--- src/rtl/data_bus_arbiter.sv ---
// Two-port DataBus arbiter: LSU (port 0) and debug/DMA (port 1) share one memory port.
// Define DATA_BUS_ARBITER_RR_EN for round-robin arbitration; the default build is fixed priority to port 0.

package data_bus_arbiter_pkg;
    localparam int unsigned ADDR_W   = 32;
    localparam int unsigned DATA_W   = 32;
    localparam int unsigned ACCESS_W = 2;

    typedef logic [ADDR_W-1:0]   data_addr_t;
    typedef logic [DATA_W-1:0]   data_t;
    typedef logic [ACCESS_W-1:0] data_access_t;

    typedef struct packed {
        data_addr_t   addr;
        data_access_t access;
        data_t        wdata;
        logic         re;
        logic         we;
    } bus_req_t;
endpackage

module data_bus_arbiter
    import data_bus_arbiter_pkg::*;
(
    input  logic         i_clock,
    input  logic         i_reset,
    input  data_addr_t   m0_addr,
    input  data_access_t m0_access,
    input  data_t        m0_wdata,
    input  logic         m0_re,
    input  logic         m0_we,
    output data_t        m0_rdata,
    output logic         m0_busy,
    input  data_addr_t   m1_addr,
    input  data_access_t m1_access,
    input  data_t        m1_wdata,
    input  logic         m1_re,
    input  logic         m1_we,
    output data_t        m1_rdata,
    output logic         m1_busy,
    output data_addr_t   mem_addr,
    output data_access_t mem_access,
    output data_t        mem_wdata,
    output logic         mem_re,
    output logic         mem_we,
    input  data_t        mem_rdata,
    input  logic         mem_busy,
    output logic [1:0]   o_owner
);

    typedef enum logic [1:0] {
        IDLE = 2'b00,
        GNT0 = 2'b01,
        GNT1 = 2'b10
    } state_t;

    state_t   state;
    state_t   next_state;
    logic     req0;
    logic     req1;
    logic     done0;
    logic     done1;
    logic     pick1;
    logic     pass0;
    bus_req_t bus0;
    bus_req_t bus1;
    bus_req_t bus_mem;

    assign bus0 = '{addr: m0_addr, access: m0_access, wdata: m0_wdata, re: m0_re, we: m0_we};
    assign bus1 = '{addr: m1_addr, access: m1_access, wdata: m1_wdata, re: m1_re, we: m1_we};

    assign req0 = m0_re | m0_we;
    assign req1 = m1_re | m1_we;

    // Owner leaves its grant when the access completes or it withdraws the request
    assign done0 = ~req0 | ~mem_busy;
    assign done1 = ~req1 | ~mem_busy;

`ifdef DATA_BUS_ARBITER_RR_EN
    logic last;

    assign pick1 = ~last;
    assign pass0 = req1;

    // Remember the most recent grantee so a contest goes to the other port
    always_ff @(posedge i_clock) begin
        if (i_reset) begin
            last <= 1'b1;
        end else if (next_state != state) begin
            if (next_state == GNT0) begin
                last <= 1'b0;
            end else if (next_state == GNT1) begin
                last <= 1'b1;
            end
        end
    end
`else
    assign pick1 = 1'b0;
    assign pass0 = 1'b0;
`endif

    always_comb begin
        next_state = state;
        bus_mem    = '0;
        m0_busy    = req0;
        m1_busy    = req1;
        unique case (state)
            IDLE: begin
                if (req0 && req1) begin
                    next_state = pick1 ? GNT1 : GNT0;
                end else if (req0) begin
                    next_state = GNT0;
                end else if (req1) begin
                    next_state = GNT1;
                end
            end
            GNT0: begin
                bus_mem = bus0;
                m0_busy = req0 & mem_busy;
                if (done0) begin
                    next_state = pass0 ? GNT1 : IDLE;
                end
            end
            GNT1: begin
                bus_mem = bus1;
                m1_busy = req1 & mem_busy;
                // A waiting port 0 takes over directly in both arbitration modes
                if (done1) begin
                    next_state = req0 ? GNT0 : IDLE;
                end
            end
            default: begin
                next_state = IDLE;
            end
        endcase
    end

    assign mem_addr   = bus_mem.addr;
    assign mem_access = bus_mem.access;
    assign mem_wdata  = bus_mem.wdata;
    assign mem_re     = bus_mem.re;
    assign mem_we     = bus_mem.we;

    assign m0_rdata = mem_rdata;
    assign m1_rdata = mem_rdata;

    always_ff @(posedge i_clock) begin
        if (i_reset) begin
            state   <= IDLE;
            o_owner <= 2'b00;
        end else begin
            state   <= next_state;
            o_owner <= {next_state == GNT1, next_state == GNT0};
        end
    end

endmodule
--- config.mk ---
export PLATFORM = ihp-sg13g2
export DESIGN_NAME = data_bus_arbiter
export DESIGN_NICKNAME = d
export VERILOG_FILES = /design/src/rtl/data_bus_arbiter.sv
export SDC_FILE = /design/constraint.sdc
export NUM_CORES = 1
export LEC_CHECK = 0
export BUFFER_PORTS_ARGS = -buffer_cell sg13g2_buf_2
export CAP_MARGIN = 20
export CORE_MARGIN = 20
export CORE_UTILIZATION = 34
export CTS_BUF_LIST = sg13g2_buf_8
export CTS_CLUSTER_SIZE = 4
export DETAILED_ROUTE_END_ITERATION = 10
export GPL_TIMING_DRIVEN = 0
export PLACE_DENSITY = 0.9
export REMOVE_ABC_BUFFERS = 1
export SYNTH_ARGS = -nofsm -noshare
export SYNTH_HDL_FRONTEND = slang
export SYNTH_SLANG_ARGS = --single-unit
--- constraint.sdc ---
create_clock -name i_clock -period 1.95 [get_ports i_clock]
set_input_delay 0.39 -clock i_clock [delete_from_list [all_inputs] [get_ports i_clock]]
set_output_delay 0.39 -clock i_clock [all_outputs]
set_load 0.02 [all_outputs]
After elaboration in Yosys (flattened, before gate mapping)
Cells that the tools add are included.

storage, ports and cells
  register bits after elaboration = 4
  word-level logic and storage cells = 27

operators by class
  multiplexer cells = 10
  eq/ne operators = 4
  bitwise gates (word level) = 9
  reduce and logical (&&, ||, !) cells = 2

operators by type and width
  kind                  number
  $pmux W68 S2          1
  $mux W2               5
  $pmux W2 S3           1
  $eq A2 B1 Y1 const B  2
  $eq A2 B2 Y1 const B  2
  $or A1 B1 Y1          4
  $mux W1               3
  $not A1 Y1            3
  $and A1 B1 Y1         2
  $logic_not A2 Y1      1
  $logic_and A1 B1 Y1   1

Longest topological paths before layout
Gate-level depths: netlist (run 1).

  depth after elaboration = 6
  gate-level depth with buffers = 5

Worst setup path before layout (run 1)
OpenSTA, ideal clock, no wires.

  kind = flip-flop to output port
  start = register o_owner[1] (netlist name)
  end = output mem_addr[11]
  data arrival time = 0.770 ns
  cell stages (with the launch flop) = 6
  setup slack = 0.790 ns
  path buffers = 3
  path through = dfrbpq_1 > nand2b_1 > buf_4 > buf_8 > buf_8 > o21ai_1

RTL lines
  item       RTL line  RTL
  to (decl)  41        output data_addr_t mem_addr,

==> summary.txt, run 1 <==
Syn. warnings = 1
clock latency on the worst-skew pair = 0.12 ns
Worst path slowest cell = dfrbpq_1
Req. time, crit path = 1.56 ns
CP max stage delay = 0.16 ns
ys flop type = dfrbpq_1
chip height = 131 µm
die footprint = 17,300 µm²
final core utilization = 55.2%
vias in the first global route = 2,488
Setup crit end kind = primary output
setup repair after global routing missed its margin = false
DP HPWL = 13,600 µm
Max Cap Violations = 0
Slew @ Worst Pin = 0.168 ns
min Tclk post-route = 1.78 ns
Taps Inserted = 0
placed cells = 470
Critical Path AT = 1.39 ns
syn_area_per_cell = 9.17 µm²
fin cells = 473
Ports = 307
Setup-failing EPs final = 0
Worst Hold Class = in -> reg
Crit Path Category = reg -> out
register with the most flip-flops = o_owner
port buffer count = 210
power per cell area = 139 nW/µm²
Worst setup SP type = flip-flop
Peak VDD IR = 2250 µV
clk sinks = 2
worst path cell trace = buf_1, buf_1, buf_2, nand2b_1, buf_1, buf_2, buf_1, o21ai_1, buf_2
Largest regs = o_owner: 2 flops
all-layer global routing usage = 11.1%
Max-slew headroom = 93.3%
Placed Area = 4290 µm²
most used cell, CP = buf_1
Synth Cell Area = 2840 µm²
Final ANT Viol Nets = 0
initial antenna violation count = 0
drt pass-1 iters = 4
DRT Wirelength = 15,000 µm
routed via count = 2,551
Final Max Slew Viols = 0
Post-route DRC = 0
Yosys cell types = 18
mean routed wirelength per cell = 31.7 µm
synthesized instance count = 310
Initial Util = 35.9%
clock tree buffer depth = 2
synth top area cells = nand3b_1, o21ai_1, buf_1
max-fanout violation count = 0
CP max FO = 8
CTS tree = built
Layout area overhead = 53.9%
Core Region = 7930 µm²
Clock Tree Root = buf_8
share of cells above drive strength 1 = 46.7%
global-route wire length before repair = 20,200 µm
CTS clk-pin slew, worst paths = 0.02 ns
filler cell count = 499
Synth top area share = 30.4%
Layout Nets = 646
P_leak = 249 nW
biggest area consumer among synthesized cells = nand3b_1
antenna cells = 0
row count = 23
max reg flops = 2
synth cell count leaders = inv_1, buf_1, nand3b_1, o21ai_1, buf_2
# H-tree levels = 1
clock buffer count from CTS = 3
Final Hold Violating Endpoints = 0
GRT overflow = 0
count leader, synth = inv_1
fmax = 561 MHz
die width = 131 µm
Setup Buffers After CTS = 0
post-layout instance area = 4370 µm²
gp weighted congestion = 0.637
Clock Skew = 0.0000305 ns
sequential cell area fraction in the yosys report = 3.45%
vias per cell = 5.39
largest net degree at the start of global routing = 9
Final period util = 91.4%
status = complete, no violations
Yosys reg bits = 2
Iter 0 DRT Violations = 158
power consumption = 0.000608 W
critical path, delay by kind of cell (launching register included):
family	cells	cell delay [ns]
AOI/OAI and AO/OA	1	0.08
buffers and inverters	7	0.96
DFF	1	0.16
and+or+nand+nor	1	0.09
placed cells by master, fill, tap and decap left out:
cell / netlist / layout
nand2_1: 1 / 1
or2_1: 1 / 1
a221oi_1: 2 / 2
nand3b_1: 68 / 68
or3_1: 2 / 2
nor2b_1: 1 / 1
buf_2: 13 / 218
buf_1: 70 / 29
dfrbpq_1: 2 / 2
o21ai_1: 68 / 68
nor2_1: 1 / 1
nand2b_1: 1 / 1
buf_8: 4 / 3
a22oi_1: 2 / 2
inv_1: 71 / 71
mux2_1: 1 / 1
tiehi: 1 / 2
routing by layer:
layer	global-route usage [%]	wire [µm]	share of wire [%]
Metal2	22.5	6440	43
Metal4	0.136	309	2.1
Metal5	2.87	1020	6.8
Metal3	18.8	7240	48
where the power goes:
| group | total, W | switching (W) | internal (W) |
|---|---|---|---|
| Combinational | 0.000413 | 0.000211 | 0.000202 |
| Clock | 0.000136 | 0.0000234 | 0.000112 |
| Sequential | 0.0000592 | 0.000000792 | 0.0000584 |
final cells by class:
type	instances	area (µm²)	share of cell area (%)
inverter	71	386	8.83
timing repair buffer	247	2190	50.0
clock buffer	3	70.8	1.62
sequential	2	98.0	2.24
tie	2	14.5	0.332
multi-input combinational	148	1620	37.0
through the flow:
step	TNS [ns]	hold WS, ns	setup slack, ns
global route	0	0.424	0.0231
global placement	-110.18	0.515	-1.70
detailed placement	0	0.532	0.0907
floorplan	-62.18	0.446	-0.914
finish	0	0.413	0.167
CTS	0	0.412	0.0189
timing repair:
action                                  in CTS  in global routing
pin swaps                                    0                  0
endpoints found under the setup margin      17                 38
hold buffers                                 0                  0
gates resized for setup                      3                  5
final timing paths:
path	start	to	slack [ns]	cells past startpoint
min reg2reg	o_owner[0]	o_owner[1]	0.53	3
max	o_owner[1]	mem_wdata[9]	0.17	9
max reg2reg	o_owner[1]	o_owner[1]	1.00	5
min	i_reset	o_owner[0]	0.41	2
logic make-up after synthesis:
logic type	Yosys count	share of synthesized area, %
compound gates	72	23.5
buf+inv	159	39.4
flops	2	3.45
mux	1	0.638
other cells	1	0.255
simple gates	75	32.7
(Power assumes the default switching activity.)
==> run 2, diff against run 1 <==
--- a/config.mk
+++ b/config.mk
@@ -5,10 +5,11 @@
 export SDC_FILE = /design/constraint.sdc
 export NUM_CORES = 1
 export LEC_CHECK = 0
+export ABC_AREA = 1
 export BUFFER_PORTS_ARGS = -buffer_cell sg13g2_buf_2
 export CAP_MARGIN = 20
 export CORE_MARGIN = 20
-export CORE_UTILIZATION = 34
+export CORE_UTILIZATION = 32
 export CTS_BUF_LIST = sg13g2_buf_8
 export CTS_CLUSTER_SIZE = 4
 export DETAILED_ROUTE_END_ITERATION = 10
==> summary.txt, run 2 <==
status = complete, no violations
Sum Neg Setup Slack = 0 ns
Initial Util = 34.6%
commonest non-fill, non-tap cells in the layout = buf_2, inv_1, o21ai_1
Final period util = 84.7%
gp weighted congestion = 0.650
Setup Buffers After CTS = 0
row count = 22
Crit Path Category = reg -> out
Post-route DRC = 0
Ports = 307
GRT overflow = 0
min Tclk post-route = 1.65 ns
die width = 129 µm
routed via count = 2,255
RR Endpoint = o_owner[0]
fmax = 605 MHz
CP max FO = 8
chip height = 129 µm
P_leak = 242 nW
Synth Cell Area = 2560 µm²
max reg flops = 2
largest net degree at the start of global routing = 9
Max Cap Violations = 0
Final ANT Viol Nets = 0
vias per cell = 4.83
CP max stage delay = 0.21 ns
die footprint = 16,700 µm²
power consumption = 0.000535 W
Hold Crit Start = o_owner[1]
clk sinks = 2
# H-tree levels = 1
Peak VDD IR = 4710 µV
DP HPWL = 13,100 µm
ys flop type = dfrbpq_1
Req. time, crit path = 1.56 ns
Worst path slowest cell = dfrbpq_1
Worst setup SP type = flip-flop
Largest regs = o_owner: 2 flops
Final Hold Violating Endpoints = 0
Layout Nets = 640
reg2reg start = o_owner[1]
DRT Wirelength = 14,200 µm
worst path cell trace = inv_4, nor2_2, buf_1, buf_1, buf_1, nand2_1, o21ai_1, buf_2
Hold Path Sink = o_owner[1]
Slew @ Worst Pin = 0.177 ns
syn_area_per_cell = 8.22 µm²
CTS clk-pin slew, worst paths = 0.02 ns
Worst Hold Class = reg -> reg
Synth top area share = 24.1%
most common cell after layout, fill and taps aside = buf_2
vias in the first global route = 2,188
Yosys reg bits = 2
all-layer global routing usage = 10.4%
WL Metal2 = 6340 µm
clock latency on the worst-skew pair = 0.11 ns
Final Max Slew Viols = 0
placed cells = 464
Clock Skew = 0.000163 ns
fin cells = 467
Taps Inserted = 0
CTS tree = built
biggest area consumer among synthesized cells = o21ai_1
clock tree buffer depth = 2
Yosys cell types = 17
CTS resizes = 0
port buffer count = 210
Metal4 wire len = 146 µm
Syn. warnings = 1
global-route wire length before repair = 17,800 µm
max-fanout violation count = 0
R2R cell count = 4
Critical Path AT = 1.26 ns
synthesized instance count = 311
synth cell count leaders = inv_1, o21ai_1, nand2_1
power per cell area = 136 nW/µm²
Core Region = 7380 µm²
register with the most flip-flops = o_owner
sequential cell area fraction in the yosys report = 3.83%
R2R Setup Slk = 1.38 ns
setup repair after global routing missed its margin = false
initial antenna violation count = 0
Setup-failing EPs final = 0
antenna cells = 0
Layout area overhead = 54.4%
final core utilization = 53.4%
Clock Tree Root = buf_8
count leader, synth = inv_1
cts-stage hold buffer count = 0
synth top area cells = o21ai_1, nand2_1, buf_1
drt pass-1 iters = 4
Max-slew headroom = 92.9%
most used cell, CP = buf_1
Iter 0 DRT Violations = 181
WHS = 0.362 ns
Setup crit end kind = primary output
DR WL Metal3 = 6550 µm
clock buffer count from CTS = 3
mean routed wirelength per cell = 30.3 µm
share of cells above drive strength 1 = 48.2%
Min-Delay Path Depth = 2
==> run 2: cell types whose count changed in the layout (fill, tap and decap cells not counted), sizes merged, moves of 3 or more <==
cell | previous run | this run
nand2 | 1 | 77
nand3b | 68 | 0
buf | 250 | 235
nor2 | 1 | 5
inv | 71 | 74
==> run 2: cell families (layout without fill, tap and decap cells) <==
logic type	after synthesis	in the layout	synth area share, %
AND/OR/NAND/NOR	84	84	25.6
flip-flops	2	2	3.83
buffers and inverters	154	309	45.4
AO/OA/AOI/OAI	70	70	24.9
other	1	2	0.284
==> run 2: routing by layer <==
| metal | vias up | global-route usage, % | part of all wire, % |
|---|---|---|---|
| Metal5 | - | 3.51 | 8.0 |
| Metal1 | 1166 | - | - |
| Metal2 | 1007 | 21.7 | 45 |
| Metal3 | 57 | 16.5 | 46 |
| Metal4 | 25 | 0 | 1.0 |
==> run 2: layout make-up <==
cell class,instances,area (µm²)
Fill cell,465,3440
Timing Repair Buffer,232,2060
Multi-Input combinational cell,154,1290
Inverter,74,408
Sequential cell,2,98.0
Clock buffer,3,70.8
Tie cell,2,14.5
==> run 2: worst max-delay path, delay by kind of cell (launching register included) <==
kind | cells | cell delay (ns)
buf+inv | 5 | 0.73
flops | 1 | 0.21
simple gates | 2 | 0.15
compound gates | 1 | 0.06
==> run 2: power breakdown <==
part           switching (W)  internal (W)  total (W)
Combinational       0.000187      0.000155   0.000342
Clock              0.0000200      0.000112   0.000132
Sequential        0.00000211     0.0000584  0.0000605
Total               0.000209      0.000326   0.000535
==> run 2: how the worst max path moves through the flow <==
stage               depth (start not counted)       endpoint       start
finish                                      8   mem_wdata[0]  o_owner[1]
global route                                8   mem_wdata[2]  o_owner[1]
CTS                                         8   mem_wdata[0]  o_owner[1]
detailed placement                          8   mem_wdata[0]  o_owner[1]
global placement                            5  mem_wdata[14]  o_owner[1]
floorplan                                   3        m1_busy  o_owner[1]
==> run 2: metrics by stage <==
step | setup WS [ns] | cell area (µm²)
global placement | -0.0884 | 3720
finish | 0.298 | 3950
detailed placement | 0.382 | 3880
CTS | 0.256 | 3950
floorplan | 0.202 | 1810
global route | 0.185 | 3950
==> run 3, diff against run 2 <==
--- a/config.mk
+++ b/config.mk
@@ -5,16 +5,16 @@
 export SDC_FILE = /design/constraint.sdc
 export NUM_CORES = 1
 export LEC_CHECK = 0
-export ABC_AREA = 1
+export ABC_AREA = 0
 export BUFFER_PORTS_ARGS = -buffer_cell sg13g2_buf_2
 export CAP_MARGIN = 20
 export CORE_MARGIN = 20
-export CORE_UTILIZATION = 32
+export CORE_UTILIZATION = 28
 export CTS_BUF_LIST = sg13g2_buf_8
 export CTS_CLUSTER_SIZE = 4
 export DETAILED_ROUTE_END_ITERATION = 10
 export GPL_TIMING_DRIVEN = 0
-export PLACE_DENSITY = 0.9
+export PLACE_DENSITY = 0.79
 export REMOVE_ABC_BUFFERS = 1
 export SYNTH_ARGS = -nofsm -noshare
 export SYNTH_HDL_FRONTEND = slang
==> constraint.sdc (replaced) <==
create_clock -name i_clock -period 1.37 [get_ports i_clock]
set_input_delay 0.274 -clock i_clock [delete_from_list [all_inputs] [get_ports i_clock]]
set_output_delay 0.274 -clock i_clock [all_outputs]
set_load 0.02 [all_outputs]
==> summary.txt, run 3 (same netlist as run 1, synthesis figures left out) <==
R2R cell count = 5
Initial Util = 30.0%
DP HPWL = 13,800 µm
Worst Hold Class = in -> reg
Max Cap Violations = 0
CTS tree = built
Max-slew headroom = 93.3%
most common cell after layout, fill and taps aside = buf_2
failing checks = setup timing
final worst slack = -0.00713 ns
initial antenna violation count = 0
clock latency on the worst-skew pair = 0.12 ns
Setup crit end kind = primary output
power consumption = 0.000990 W
P_leak = 325 nW
Clock Tree Root = buf_8
power per cell area = 200 nW/µm²
register with the most flip-flops = o_owner
clock tree buffer depth = 2
Crit Path Category = reg -> out
Largest regs = o_owner: 2 flops
cts-stage hold buffer count = 0
CP max FO = 8
clk sinks = 2
Clock Skew = 0.0000534 ns
reg2reg start = o_owner[1]
pre-CTS WS = -0.523 ns
Worst setup SP type = flip-flop
drt pass-1 iters = 4
Ports = 307
Layout Nets = 660
Placed Area = 4280 µm²
DRT Wirelength = 15,900 µm
vias per cell = 5.32
Final Hold Violating Endpoints = 0
Setup-failing EPs final = 2
Taps Inserted = 0
Critical Path AT = 1.10 ns
Final period util = 101%
CP Capture Point = mem_addr[5]
largest net degree at the start of global routing = 9
R2R Setup Slk = 0.48 ns
row count = 25
Layout area overhead = 73.7%
routed via count = 2,592
Core Region = 9480 µm²
Sum Neg Setup Slack = -0.00843 ns
antenna cells = 0
Critical Path Source = o_owner[1]
min Tclk post-route = 1.38 ns
commonest non-fill, non-tap cells in the layout = buf_2, inv_1, nand3b_1, o21ai_1, buf_1
Final ANT Viol Nets = 0
all-layer global routing usage = 10.2%
clock buffer count from CTS = 3
global-route wire length before repair = 21,200 µm
max-fanout violation count = 0
Post-route DRC = 0
Peak VDD IR = 4840 µV
GRT overflow = 0
vias in the first global route = 2,605
die width = 141 µm
post-layout instance area = 4940 µm²
setup repair after global routing missed its margin = true
port buffer count = 210
Iter 0 DRT Violations = 195
# H-tree levels = 1
chip height = 141 µm
gp weighted congestion = 0.634
share of cells above drive strength 1 = 49.1%
max reg flops = 2
Req. time, crit path = 1.10 ns
status = complete, but fails checks
RR Endpoint = o_owner[1]
mean routed wirelength per cell = 32.6 µm
CTS clk-pin slew, worst paths = 0.02 ns
Final Max Slew Viols = 0
fmax = 726 MHz
die footprint = 19,800 µm²
Slew @ Worst Pin = 0.168 ns
[run 3: cell count changes in the layout (fill, tap and decap cells not counted), moves of 3 or more]
cell      before  now
nand3b_1       0   68
nand2_1       67    1
nand2_2       10    0
buf_16         0    9
buf_2        210  216
buf_8          3    9
buf_1         22   27
buf_4          0    3
nor2_1         4    1
[run 3: power by group]
group / switching, W / internal, W / total (W)
registers: 0.00000205 / 0.0000843 / 0.0000863
logic: 0.000319 / 0.000390 / 0.000710
clock network: 0.0000336 / 0.000160 / 0.000194
total: 0.000355 / 0.000634 / 0.000990
[run 3: worst max-delay path, stage by stage (launching register included)]
cell,delay (ns)
dfrbpq_2,0.19
buf_8,0.08
buf_16,0.07
nand2b_1,0.10
buf_8,0.10
buf_16,0.08
buf_16,0.07
buf_16,0.07
o21ai_1,0.10
buf_2,0.13
[run 3: per-stage QoR]
stage | utilization [%] | hold WS (ns) | instances
after CTS | 51.8 | 0.283 | 485
after global placement | 42.4 | 0.405 | 433
after floorplan | - | 0.330 | 223
after detailed placement | 45.2 | 0.404 | 469
final | 52.1 | 0.285 | 487
after global routing | 52.1 | 0.302 | 487
[run 3: how the worst min path moves through the flow]
stage | endpoint | from | depth (start not counted)
after floorplan | o_owner[0] | i_reset | 1
final | o_owner[0] | i_reset | 2
after CTS | o_owner[0] | i_reset | 2
after detailed placement | o_owner[0] | i_reset | 2
after global placement | o_owner[0] | i_reset | 2
after global routing | o_owner[0] | i_reset | 2
[run 3: final cells by class]
| type | instances | area (µm²) |
|---|---|---|
| Fill cell | 589 | 4540 |
| Timing Repair Buffer | 261 | 2750 |
| Multi-Input combinational cell | 148 | 1620 |
| Inverter | 71 | 386 |
| Sequential cell | 2 | 102 |
| Clock buffer | 3 | 70.8 |
| Tie cell | 2 | 14.5 |
[run 3: what timing repair did]
item                       in CTS  in global routing
setup endpoints to repair      68                 53
gates resized for setup        54                  6
setup buffers                  14                  2
pin swaps                       4                  5
[run 3: routing by layer]
metal   routed length (µm)  up-vias  track usage [%]
Metal4                 265       38            0.166
Metal5                1140        -             2.89
Metal3                7560       90             17.0
Metal2                6890     1180             20.6
Metal1                   -     1284                -
